===== src/rtl/amo_unit_mc.sv =====
// Atomic memory operation unit for N cores: bypasses plain loads/stores, runs AMOs
// as read-modify-write on one 32-bit lane, and tracks one LR/SC reservation per core.
module amo_unit_mc #(
  parameter int N           = 2,
  parameter int XLEN        = 32,
  parameter int CLSIZE      = 128,
  parameter int RSV_GRAN    = 5,
  parameter int RSV_TIMEOUT = 255
) (
  input  logic              clk_i,
  input  logic              rst_i,
  input  logic [N-1:0]      core_id_i,
  input  logic              core_strobe_i,
  input  logic [XLEN-1:0]   core_addr_i,
  input  logic              core_rw_i,
  input  logic [CLSIZE-1:0] core_data_i,
  output logic              core_done_o,
  output logic [CLSIZE-1:0] core_data_o,
  input  logic              core_is_amo_i,
  input  logic [4:0]        core_amo_type_i,
  output logic              M_DMEM_strobe_o,
  output logic [XLEN-1:0]   M_DMEM_addr_o,
  output logic              M_DMEM_rw_o,
  output logic [CLSIZE-1:0] M_DMEM_data_o,
  input  logic              M_DMEM_done_i,
  input  logic [CLSIZE-1:0] M_DMEM_data_i
);

  localparam int OFF = $clog2(CLSIZE / 8);
  localparam int LW  = OFF - 2;
  localparam int CW  = (N > 1) ? $clog2(N) : 1;
  localparam int TCW = (RSV_TIMEOUT > 0) ? $clog2(RSV_TIMEOUT + 1) : 1;
  localparam int GW  = XLEN - RSV_GRAN;

  localparam logic [1:0] S_IDLE = 2'd0;
  localparam logic [1:0] S_RD   = 2'd1;
  localparam logic [1:0] S_WR   = 2'd2;
  localparam logic [1:0] S_FIN  = 2'd3;

  localparam logic [4:0] F_ADD  = 5'b00000;
  localparam logic [4:0] F_LR   = 5'b00010;
  localparam logic [4:0] F_SC   = 5'b00011;
  localparam logic [4:0] F_XOR  = 5'b00100;
  localparam logic [4:0] F_OR   = 5'b01000;
  localparam logic [4:0] F_AND  = 5'b01100;
  localparam logic [4:0] F_MIN  = 5'b10000;
  localparam logic [4:0] F_MAX  = 5'b10100;
  localparam logic [4:0] F_MINU = 5'b11000;
  localparam logic [4:0] F_MAXU = 5'b11100;

  // SWAP, SC and every unlisted code store rs2.
  function automatic logic [31:0] amo_alu(input logic [4:0]  f,
                                          input logic [31:0] a,
                                          input logic [31:0] b);
    logic signed [31:0] sa;
    logic signed [31:0] sb;
    sa = a;
    sb = b;
    case (f)
      F_ADD:   amo_alu = a + b;
      F_XOR:   amo_alu = a ^ b;
      F_OR:    amo_alu = a | b;
      F_AND:   amo_alu = a & b;
      F_MIN:   amo_alu = (sa < sb) ? a : b;
      F_MAX:   amo_alu = (sa > sb) ? a : b;
      F_MINU:  amo_alu = (a < b) ? a : b;
      F_MAXU:  amo_alu = (a > b) ? a : b;
      default: amo_alu = b;
    endcase
  endfunction

  logic [1:0]        state_q, state_d;
  logic              sc_fail_q, sc_fail_d;
  logic [CLSIZE-1:0] mbuf_q, mbuf_d;
  logic [N-1:0]      rv_q, rv_d;
  logic [GW-1:0]     ra_q [N];
  logic [GW-1:0]     ra_d [N];
  logic [TCW-1:0]    tc_q [N];
  logic [TCW-1:0]    tc_d [N];

  logic [LW-1:0]     lane;
  logic [CW-1:0]     cid;
  logic [GW-1:0]     gran;
  logic [31:0]       rs1, rs2, alu_res;
  logic              is_lr, is_sc, sc_fail_now, fin_amo, wrote_mem;
  logic [CLSIZE-1:0] wr_line, ret_line;

  assign lane    = core_addr_i[OFF-1:2];
  assign gran    = core_addr_i[XLEN-1:RSV_GRAN];
  assign rs1     = mbuf_q[{lane, 5'b00000} +: 32];
  assign rs2     = core_data_i[{lane, 5'b00000} +: 32];
  assign alu_res = amo_alu(core_amo_type_i, rs1, rs2);
  assign is_lr   = (core_amo_type_i == F_LR);
  assign is_sc   = (core_amo_type_i == F_SC);

  // Lowest set id bit wins; an all-zero id falls through to core 0.
  always_comb begin
    cid = '0;
    for (int i = N - 1; i >= 0; i--) begin
      if (core_id_i[i]) cid = CW'(i);
    end
  end

  assign sc_fail_now = ~rv_q[cid] | (ra_q[cid] != gran);

  // ---- sequencer: IDLE -> RD -> WR -> FIN ----
  always_comb begin
    state_d   = state_q;
    sc_fail_d = sc_fail_q;
    mbuf_d    = mbuf_q;
    case (state_q)
      S_IDLE: begin
        if (core_strobe_i && core_is_amo_i) begin
          sc_fail_d = is_sc && sc_fail_now;
          state_d   = (is_sc && sc_fail_now) ? S_FIN : S_RD;
        end
      end
      S_RD: begin
        if (M_DMEM_done_i) begin
          mbuf_d  = M_DMEM_data_i;
          state_d = is_lr ? S_FIN : S_WR;
        end
      end
      S_WR: begin
        if (M_DMEM_done_i) state_d = S_FIN;
      end
      S_FIN:   state_d = S_IDLE;
      default: state_d = S_IDLE;
    endcase
  end

  always_comb begin
    wr_line = mbuf_q;
    wr_line[{lane, 5'b00000} +: 32] = alu_res;
  end

  always_comb begin
    ret_line = '0;
    ret_line[{lane, 5'b00000} +: 32] = is_sc ? {31'b0, sc_fail_q} : rs1;
  end

  // ---- memory / core port muxing ----
  assign M_DMEM_addr_o   = core_addr_i;
  assign M_DMEM_strobe_o = core_is_amo_i ? ((state_q == S_RD) || (state_q == S_WR)) : core_strobe_i;
  assign M_DMEM_rw_o     = core_is_amo_i ? (state_q == S_WR) : core_rw_i;
  assign M_DMEM_data_o   = core_is_amo_i ? wr_line : core_data_i;
  assign core_done_o     = core_is_amo_i ? (state_q == S_FIN) : M_DMEM_done_i;
  assign core_data_o     = core_is_amo_i ? ret_line : M_DMEM_data_i;

  assign fin_amo   = (state_q == S_FIN) && core_is_amo_i;
  assign wrote_mem = core_done_o &&
                     (core_is_amo_i ? (!is_lr && !(is_sc && sc_fail_q))
                                    : (core_strobe_i && core_rw_i));

  // ---- reservations: timeout, write snooping, then LR/SC of the requester ----
  always_comb begin
    rv_d = rv_q;
    ra_d = ra_q;
    tc_d = tc_q;
    for (int k = 0; k < N; k++) begin
      if (RSV_TIMEOUT > 0 && rv_q[k]) begin
        if (tc_q[k] == TCW'(RSV_TIMEOUT)) begin
          rv_d[k] = 1'b0;
          tc_d[k] = '0;
        end else begin
          tc_d[k] = tc_q[k] + TCW'(1);
        end
      end
      if (wrote_mem && ra_q[k] == gran) rv_d[k] = 1'b0;
    end
    if (fin_amo && is_sc) rv_d[cid] = 1'b0;
    if (fin_amo && is_lr) begin
      rv_d[cid] = 1'b1;
      ra_d[cid] = gran;
      tc_d[cid] = '0;
    end
  end

  always_ff @(posedge clk_i) begin
    if (rst_i) begin
      state_q   <= S_IDLE;
      sc_fail_q <= 1'b0;
      rv_q      <= '0;
      for (int k = 0; k < N; k++) begin
        ra_q[k] <= '0;
        tc_q[k] <= '0;
      end
    end else begin
      state_q   <= state_d;
      sc_fail_q <= sc_fail_d;
      rv_q      <= rv_d;
      ra_q      <= ra_d;
      tc_q      <= tc_d;
    end
  end

  always_ff @(posedge clk_i) begin
    mbuf_q <= mbuf_d;
  end

endmodule


===== config.mk =====
export PLATFORM = asap7
export DESIGN_NAME = amo_unit_mc
export DESIGN_NICKNAME = d
export VERILOG_FILES = /design/src/rtl/amo_unit_mc.sv
export SDC_FILE = /design/constraint.sdc
export NUM_CORES = 1
export LEC_CHECK = 0
export BUFFER_PORTS_ARGS = -buffer_cell BUFx2_ASAP7_75t_R
export CORE_ASPECT_RATIO = 0.7
export CORE_UTILIZATION = 35
export CORNER = TC
export DETAILED_ROUTE_END_ITERATION = 12
export PLACE_DENSITY = 0.58
export SLEW_MARGIN = 10
export SYNTH_ARGS = -nofsm -noshare
export SYNTH_HDL_FRONTEND = slang
export SYNTH_SLANG_ARGS = --single-unit

===== constraint.sdc =====
# times in ps, capacitances in fF
create_clock -name clk_i -period 960 [get_ports clk_i]
set_clock_uncertainty 20 [all_clocks]
set_input_delay 192 -clock clk_i [delete_from_list [all_inputs] [get_ports clk_i]]
set_output_delay 192 -clock clk_i [all_outputs]
set_load 2 [all_outputs]

* Yosys cells after proc, flatten, opt, wreduce, memory -nomap -nowiden
Index checks and enable logic that the tools add are counted. Widths: inputs -> output; s select.
Storage, ports and cells: bits in registers 203
Operators by class: reductions and logical operators 21, mux-type cells 46, shift operators 5, $add $sub $neg 4, bitwise operators 12, eq/ne operators 20, magnitude comparators 8
Operator list (number):
- $mux 128 | 2
- $pmux 32 s8 | 1
- $shiftx 128x8->32 | 2
- $shiftx 32x9->128 | 2
- $mux 32 | 5
- $and 128x128->128 | 1
- $bwmux 128 | 1
- $shift 32x9->128 const A | 1
- $mux 27 | 4
- $gt 32x32->1 | 2
- $lt 32x32->1 | 2
- $bwmux 54 | 1
- $eq 27x27->1 | 2
- $mux 8 | 5
- $add 32x32->32 | 1
- $and 32x32->32 | 1
- $or 32x32->32 | 1
- $xor 32x32->32 | 1
- $demux 27 s1 | 1
- $ne 27x27->1 | 1
- $eq 5x5->1 const B | 4
- $add 8x1->8 const B | 2
- $and 16x16->16 | 1
- $eq 8x8->1 const B | 2
- other kinds (31) | 70

* Longest topological paths before layout
Gate-level depths: netlist of run 1.
depth after elaboration 12, mapped depth 22, mapped depth without buffers 18

* Least setup slack after synthesis of run 1
Ideal clock, no wire load.
path kind input-to-output, start input core_addr_i[2], end output M_DMEM_data_o[126], stages 22, path slack -5.2 ps, path buffers 4, arrival 753.2 ps, cells stage by stage BUFx6f INVx3 BUFx6f BUFx4f BUFx3 AO211x2 AO211x2 INVx1 FAx1 INVx1 AO21x1 AND4x1 OA211x2 AO32x1 AND3x1 NOR2x1 OA21x2 OR5x1 AND3x1 XOR2x2 AND2x2 OA31x2
Between the ends: cells in the longest elaborated chain, start to end 7, elaborated cells between the ends (all ways) 20
Ends and longest elaborated chain:
- start, declared | RTL line 14 | input logic [XLEN-1:0] core_addr_i,
- $shiftx 128x8->32 (on tied branches) | RTL line 90, 91
- $gt 32x32->1, or another cell as far along | RTL line 67 | F_MAXU: amo_alu = (a > b) ? a : b;
- $mux 32 (on tied branches)
- $pmux 32 s8 | RTL line 59 | case (f)
- $shiftx 32x9->128 | RTL line 134 | wr_line[{lane, 5'b00000} +: 32] = alu_res;
- $bwmux 128 * | RTL line 134
- $mux 128 * | RTL line 146 | assign M_DMEM_data_o = core_is_amo_i ? wr_line : core_data_i;
- end, declared | RTL line 24 | output logic [CLSIZE-1:0] M_DMEM_data_o,
Every way passes the cells marked *; elsewhere a longest branch is shown, timed or not.

* Worst setup path in the final report of run 1
start input core_addr_i[2], end output M_DMEM_data_o[27]
Same word-level chain as after synthesis.

==> impl_metrics.yaml, run 1 <==
timing:
  rsz0062_at_grt: "yes"
  slew-limit-headroom: 0.189
  fmax_ghz: 1.03
  worst_pin_slew_ps: 260
  hold_viol_final: 0
  fin_crit_ps: 974
  layout_setup_ws_ps: -13.9
  finalMaxSlewViolations: 0
  fin_crit_sh: 1.01
  setup_viol: 78
clock_network:
  cts-root-buf: "BUFx8"
  cts_buffers: 13
  htree_levels: 1
  clk_latency_ps: 85
  path_clk_slew_ps: 16
  cts_tree: "built"
  cts_sinks: 203
  cts_hold_buf: 0
  cts.path.max_buffers: 3
yosys:
  synth_most_common_cell: "AO21x1"
  async_flop_share: 0
  yosysSeqAreaShare: 0.183
  syn-num-nets: 3070
  ys_top_cells_by_area: "DFFHQNx1, AO21x1, NAND2x1"
  yosysTopAreaCell: "DFFHQNx1"
  ys_warn_count: 1
  syn_area_per_cell_sq_um: 0.117
  yosysTopAreaCellShare: 0.183
  synth-seq-cells: 203
  synth_cell_type_count: 53
  syn_inst: 2768
  syn_area_sq_um: 324
  ys_dominant_reg_cell: "DFFHQNx1"
  synthTopCellsByCount: "AO21x1, BUFx2, NAND2x1"
die:
  die_w_um: 38.4
  die_area_sq_um: 1050
  die_h_um: 27.5
  start_util: 0.355
  rows: 93
  core_area_sq_um: 913
  io-pin-count: 592
critical_path:
  crit_start: "core_addr_i[2]"
  worstReg2RegStart: "state_q[1]"
  cp-start-kind: "input port"
  cp-endpoint: "M_DMEM_data_o[27]"
  r2r_cells: 7
  rrSetupSlack_ps: 516
  crit_fanout: 25
  end_kind: "output pin"
  critPathKind: "input port to output pin"
  r2r_end: "ra_q[23]"
  worst_ep_required_time_ps: 748
  crit_arrival_ps: 762
drt:
  drtPass1Iterations: 4
  wl_per_cell_um: 3.93
  drt_iter0_drc: 1083
  ant_nets: 0
  drc: 0
  wl_um: 14500
  routed-via-count: 33000
  avgViaCountPerCell: 8.98
power:
  seqPwrFrac: 0.296
  p_clk_frac: 0.125
  power.total_mw: 1.54
  p_leak_nw: 335
  comb_power_share: 0.579
  power.switching_mw: 0.628
  netSwitchingFraction: 0.408
  irDropWorstVdd_mv: 1.73
  power_density_nw_per_um2: 3890
  internal_power_mw: 0.910
placement:
  numPortBuffers: 585
  place_congestion: 0.656
  place_ws_ps: -22.7
  placed_cells: 3621
  hpwl_um: 11600
grt:
  grt_pass1_wl_um: 19400
  grt_pass1_vias: 27600
  overflow: 0
  grt_max_degree: 111
  groute.usage.overall: 0.155
layout:
  layout.nets: 3739
  seqCellArea_sq_um: 59.2
  stdcell_count: 3675
  area_delta_synth_final_pct: 21.9
  drive_gt1_frac: 0.499
  num_antenna_cells: 0
  fillers: 4908
  multi_input_area_sq_um: 234
run:
  cap_violations: 0
hold_path:
  hold_class: "flip-flop to flip-flop"
outcome:
  status: "finished, violations left"
  violations: "setup timing"
==> worst min-delay path by stage <==
stage / depth (start not counted) / start / slack [ps] / endpoint
after floorplan: 2 / tc_q[11] / 44 / tc_q[11]
after global placement: 2 / tc_q[5] / 46 / tc_q[5]
after detailed placement: 2 / tc_q[11] / 46 / tc_q[11]
after CTS: 2 / tc_q[11] / 46 / tc_q[11]
after global routing: 2 / tc_q[11] / 48 / tc_q[11]
final: 2 / tc_q[11] / 46 / tc_q[11]
==> critical path, stage by stage <==
cell     delay (ps)
BUFx3            24
INVx6            16
BUFx12f          22
BUFx6f           28
AO211x2          25
AND2x2           25
XNOR2x2          42
OR5x1            53
AO21x1           33
AO21x1           28
AO21x2           32
OA21x2           28
OA21x2           32
XOR2x2           30
AO221x2          41
OA211x2          36
AO21x2           28
BUFx6f           18
==> cells by family after synthesis <==
kind of cell	synth area share
AO/OA/AOI/OAI	0.412
flip-flops	0.183
buffers and inverters	0.0998
XOR/XNOR	0.0535
AND/OR/NAND/NOR	0.234
adder cells (fa/ha/maj)	0.0180
==> flip-flops by register name, indices dropped and copies added, names as in the netlist <==
name       count
tc_q          16
mbuf_q       128
state_q        2
sc_fail_q      1
ra_q          54
rv_q           2
==> metal layers <==
metal / GRT usage / vias up / routed length, um
M4: 0.113 / 545 / 2870
M6: 0.00332 / 12 / 34
M2: 0.378 / 17600 / 5470
M1: - / 11500 / -
M5: 0.0354 / 26 / 561
M7: 0 / - / 7
M3: 0.244 / 3325 / 5510
==> through the flow <==
stage | hold slack, ps | utilization | area [sq um] | setup TNS, ps
final | 46.1 | 0.433 | 395 | -516
after global routing | 48.4 | 0.433 | 395 | -1084
after CTS | 46.2 | 0.428 | 391 | -8.09
after detailed placement | 46.0 | 0.418 | 381 | -1535
after global placement | 46.4 | 0.418 | 381 | -1291
after floorplan | 43.7 | - | 324 | 0
==> layout by cell type (no fill, tap or decap), types with 16 or more instances in the layout <==
cell type / n
XNOR2x2: 90
OR4x1: 24
AO22x1: 17
BUFx2: 477
AO32x1: 139
AO211x2: 65
BUFx3: 374
OR2x2: 56
DFFHQNx1: 203
AOI21x1: 45
XOR2x2: 16
AND3x1: 126
AND4x1: 21
OA21x2: 99
AO21x1: 322
AO221x1: 98
AND2x2: 143
NAND2x1: 202
OAI21x1: 48
MAJx2: 43
BUFx6f: 71
OR3x1: 47
INVx1: 178
NOR2x1: 175
OA211x2: 141
AOI211x1: 33
==> layout make-up <==
type / instances / share of cell area
inverters: 186 / 0.0212
clock inverters: 2 / 0.000627
repair inverters: 1 / 0.000221
repair buffers: 940 / 0.208
multi-input cells: 2092 / 0.592
well taps: 233 / 0.0172
flip-flops and latches: 203 / 0.150
clock buffers: 18 / 0.0115
==> power groups by stage <==
stage               combinational, mW  clock (mW)  sequential, mW
CTS                             0.857       0.193           0.452
floorplan                       0.597           0           0.412
detailed placement              0.842           0           0.459
global route                    0.914       0.200           0.458
global placement                0.841           0           0.460
finish                          0.891       0.192           0.456
==> repair_timing <==
item | 4_1_cts | 5_1_grt
gates cloned | 3 | 2
pin swaps | 34 | 92
resized for setup | 68 | 133
setup buffers | 15 | 15
endpoints found under the setup margin | 124 | 122
endpoints found under the hold margin | 0 | 0
Power figures use the tool's default switching activity.
==> run 2: changes to the inputs <==
--- a/config.mk
+++ b/config.mk
@@ -10,6 +10,7 @@
 export CORE_UTILIZATION = 35
 export CORNER = TC
 export DETAILED_ROUTE_END_ITERATION = 12
+export GPL_TIMING_DRIVEN = 0
 export PLACE_DENSITY = 0.58
 export SLEW_MARGIN = 10
 export SYNTH_ARGS = -nofsm -noshare
==> impl_metrics.yaml, run 2 (synthesis results as in run 1) <==
timing:
  fmax_ghz: 0.960
  fin_tns_setup_ps: -7086
  layout_setup_ws_ps: -81.6
  hold_viol_final: 0
  setup_viol: 128
  rsz0062_at_grt: "yes"
  worst_pin_slew_ps: 131
  fin_crit_ps: 1042
  fin_crit_sh: 1.08
  finalMaxSlewViolations: 0
  slew-limit-headroom: 0.592
layout:
  area_delta_synth_final_pct: 23.7
  largest_reg_flops: 128
  drive_gt1_frac: 0.517
  layout.nets: 3806
  reg_top3: "mbuf_q (128), ra_q (54), tc_q (16)"
  final_common_cell: "BUFx2"
  fillers: 5018
  layout_common_cells: "BUFx2, AO21x1, BUFx3"
  num_antenna_cells: 0
  regMostFlops: "mbuf_q"
die:
  core_area_sq_um: 913
  io-pin-count: 592
  die_area_sq_um: 1050
  rows: 93
  die_w_um: 38.4
  start_util: 0.355
  die_h_um: 27.5
drt:
  m3_length_um: 6790
  wl_per_cell_um: 4.81
  avgViaCountPerCell: 9.72
  wl_um: 18000
  m4_length_um: 4220
  routed-via-count: 36400
  drt_iter0_drc: 987
  drc: 0
  ant_nets: 0
  wl_m2_um: 5940
  drtPass1Iterations: 6
critical_path:
  critPathKind: "input port to output pin"
  crit_arrival_ps: 830
  r2r_cells: 10
  end_kind: "output pin"
  worst_ep_required_time_ps: 748
  r2r_end: "state_q[1]"
  crit_fanout: 5
  rrSetupSlack_ps: 542
  cp-start-kind: "input port"
  worstReg2RegStart: "ra_q[11]"
  crit_start: "core_addr_i[3]"
power:
  power.switching_mw: 0.659
  netSwitchingFraction: 0.421
  internal_power_mw: 0.906
  seqPwrFrac: 0.284
  power.total_mw: 1.57
  p_leak_nw: 342
  irDropWorstVdd_mv: 1.71
  comb_power_share: 0.583
  p_clk_frac: 0.133
  power_density_nw_per_um2: 3900
clock_network:
  cts.path.max_buffers: 3
  path_clk_slew_ps: 14
  clk_latency_ps: 82
  htree_levels: 1
  cts_tree: "built"
  cts_sinks: 203
  cts_buffers: 14
  cts-root-buf: "BUFx8"
hold_path:
  hold_start: "tc_q[5]"
  min_to: "tc_q[5]"
  min_path_cells: 2
  hold_class: "flip-flop to flip-flop"
outcome:
  violations: "setup timing"
  status: "finished, violations left"
grt:
  grt_max_degree: 23
  grt_pass1_vias: 28700
  grt_pass1_wl_um: 23000
  groute.usage.overall: 0.193
  overflow: 0
placement:
  hpwl_um: 14600
  numPortBuffers: 583
  place_congestion: 0.723
run:
  cap_violations: 0
==> run 2: changes by cell type in the layout (fill, tap and decap cells not counted), sizes merged <==
cell | previous run | this run
INV | 189 | 188
BUF | 958 | 1029
NAND2 | 213 | 212
CKINVDC | 0 | 1
==> run 2: worst max path at each step <==
stage | endpoint | depth (start not counted) | slack (ps)
finish | M_DMEM_data_o[46] | 22 | -82
global route | M_DMEM_data_o[46] | 22 | -74
global placement | M_DMEM_data_o[126] | 20 | -144
CTS | M_DMEM_data_o[110] | 22 | -55
detailed placement | M_DMEM_data_o[126] | 20 | -140
floorplan | M_DMEM_data_o[126] | 22 | 3
==> run 2: area by class of cell <==
type / count / area (sq um) / share of cell area
tap: 233 / 6.79 / 0.0169
buffer: 284 / 26.7 / 0.0667
sequential: 203 / 59.2 / 0.148
clock buffer: 21 / 5.16 / 0.0129
timing repair buffer: 724 / 59.7 / 0.149
clock inverter: 3 / 0.467 / 0.00116
multi-input combinational: 2091 / 235 / 0.585
inverter: 186 / 8.40 / 0.0209
==> run 2: metal layers <==
layer | part of all wire | track usage | vias to the layer above
M1 | - | - | 11600
M6 | 0.010 | 0.0135 | 3
M2 | 0.33 | 0.430 | 18900
M7 | 0.00011 | 0.000263 | -
M3 | 0.38 | 0.307 | 4834
M4 | 0.23 | 0.165 | 952
M5 | 0.049 | 0.0512 | 106
==> run 2: repair_timing <==
item	in CTS	in global routing
resized for setup	269	54
pin swaps	129	72
gates cloned	10	2
endpoints found under the setup margin	128	128
setup buffers	108	22
hold buffers	0	0
==> run 2: power by group through the flow <==
stage               clock [mW]  combinational, mW  sequential, mW
finish                   0.207              0.913           0.445
global route             0.213              0.924           0.442
CTS                      0.206              0.872           0.437
detailed placement           0              0.802           0.444
global placement             0              0.802           0.444
floorplan                    0              0.597           0.412
==> run 2: through the flow <==
stage	cells	utilization	area [sq um]	hold WS [ps]	worst slack, ps
after CTS	3723	0.435	397	46.4	-54.5
after floorplan	2768	-	324	43.7	3.33
after global routing	3745	0.439	401	48.9	-73.6
after global placement	3584	0.409	373	46.1	-144
after detailed placement	3584	0.409	373	45.9	-140
final	3745	0.439	401	46.7	-81.6
==> run 2: critical path, cell delays in order <==
cell     delay [ps]
BUFx12f          18
INVx5             9
BUFx12f          17
BUFx12f          16
BUFx12f          16
AO211x2          28
AO211x2          40
INVx2            15
FAx1             38
INVx1            22
OR3x1            31
AND4x1           23
OA211x2          39
AO32x1           45
AOI21x1          24
XNOR2x2          41
OA33x2           39
OA211x2          38
OAI21x1          30
OA211x2          43
AO21x1           26
BUFx3            24
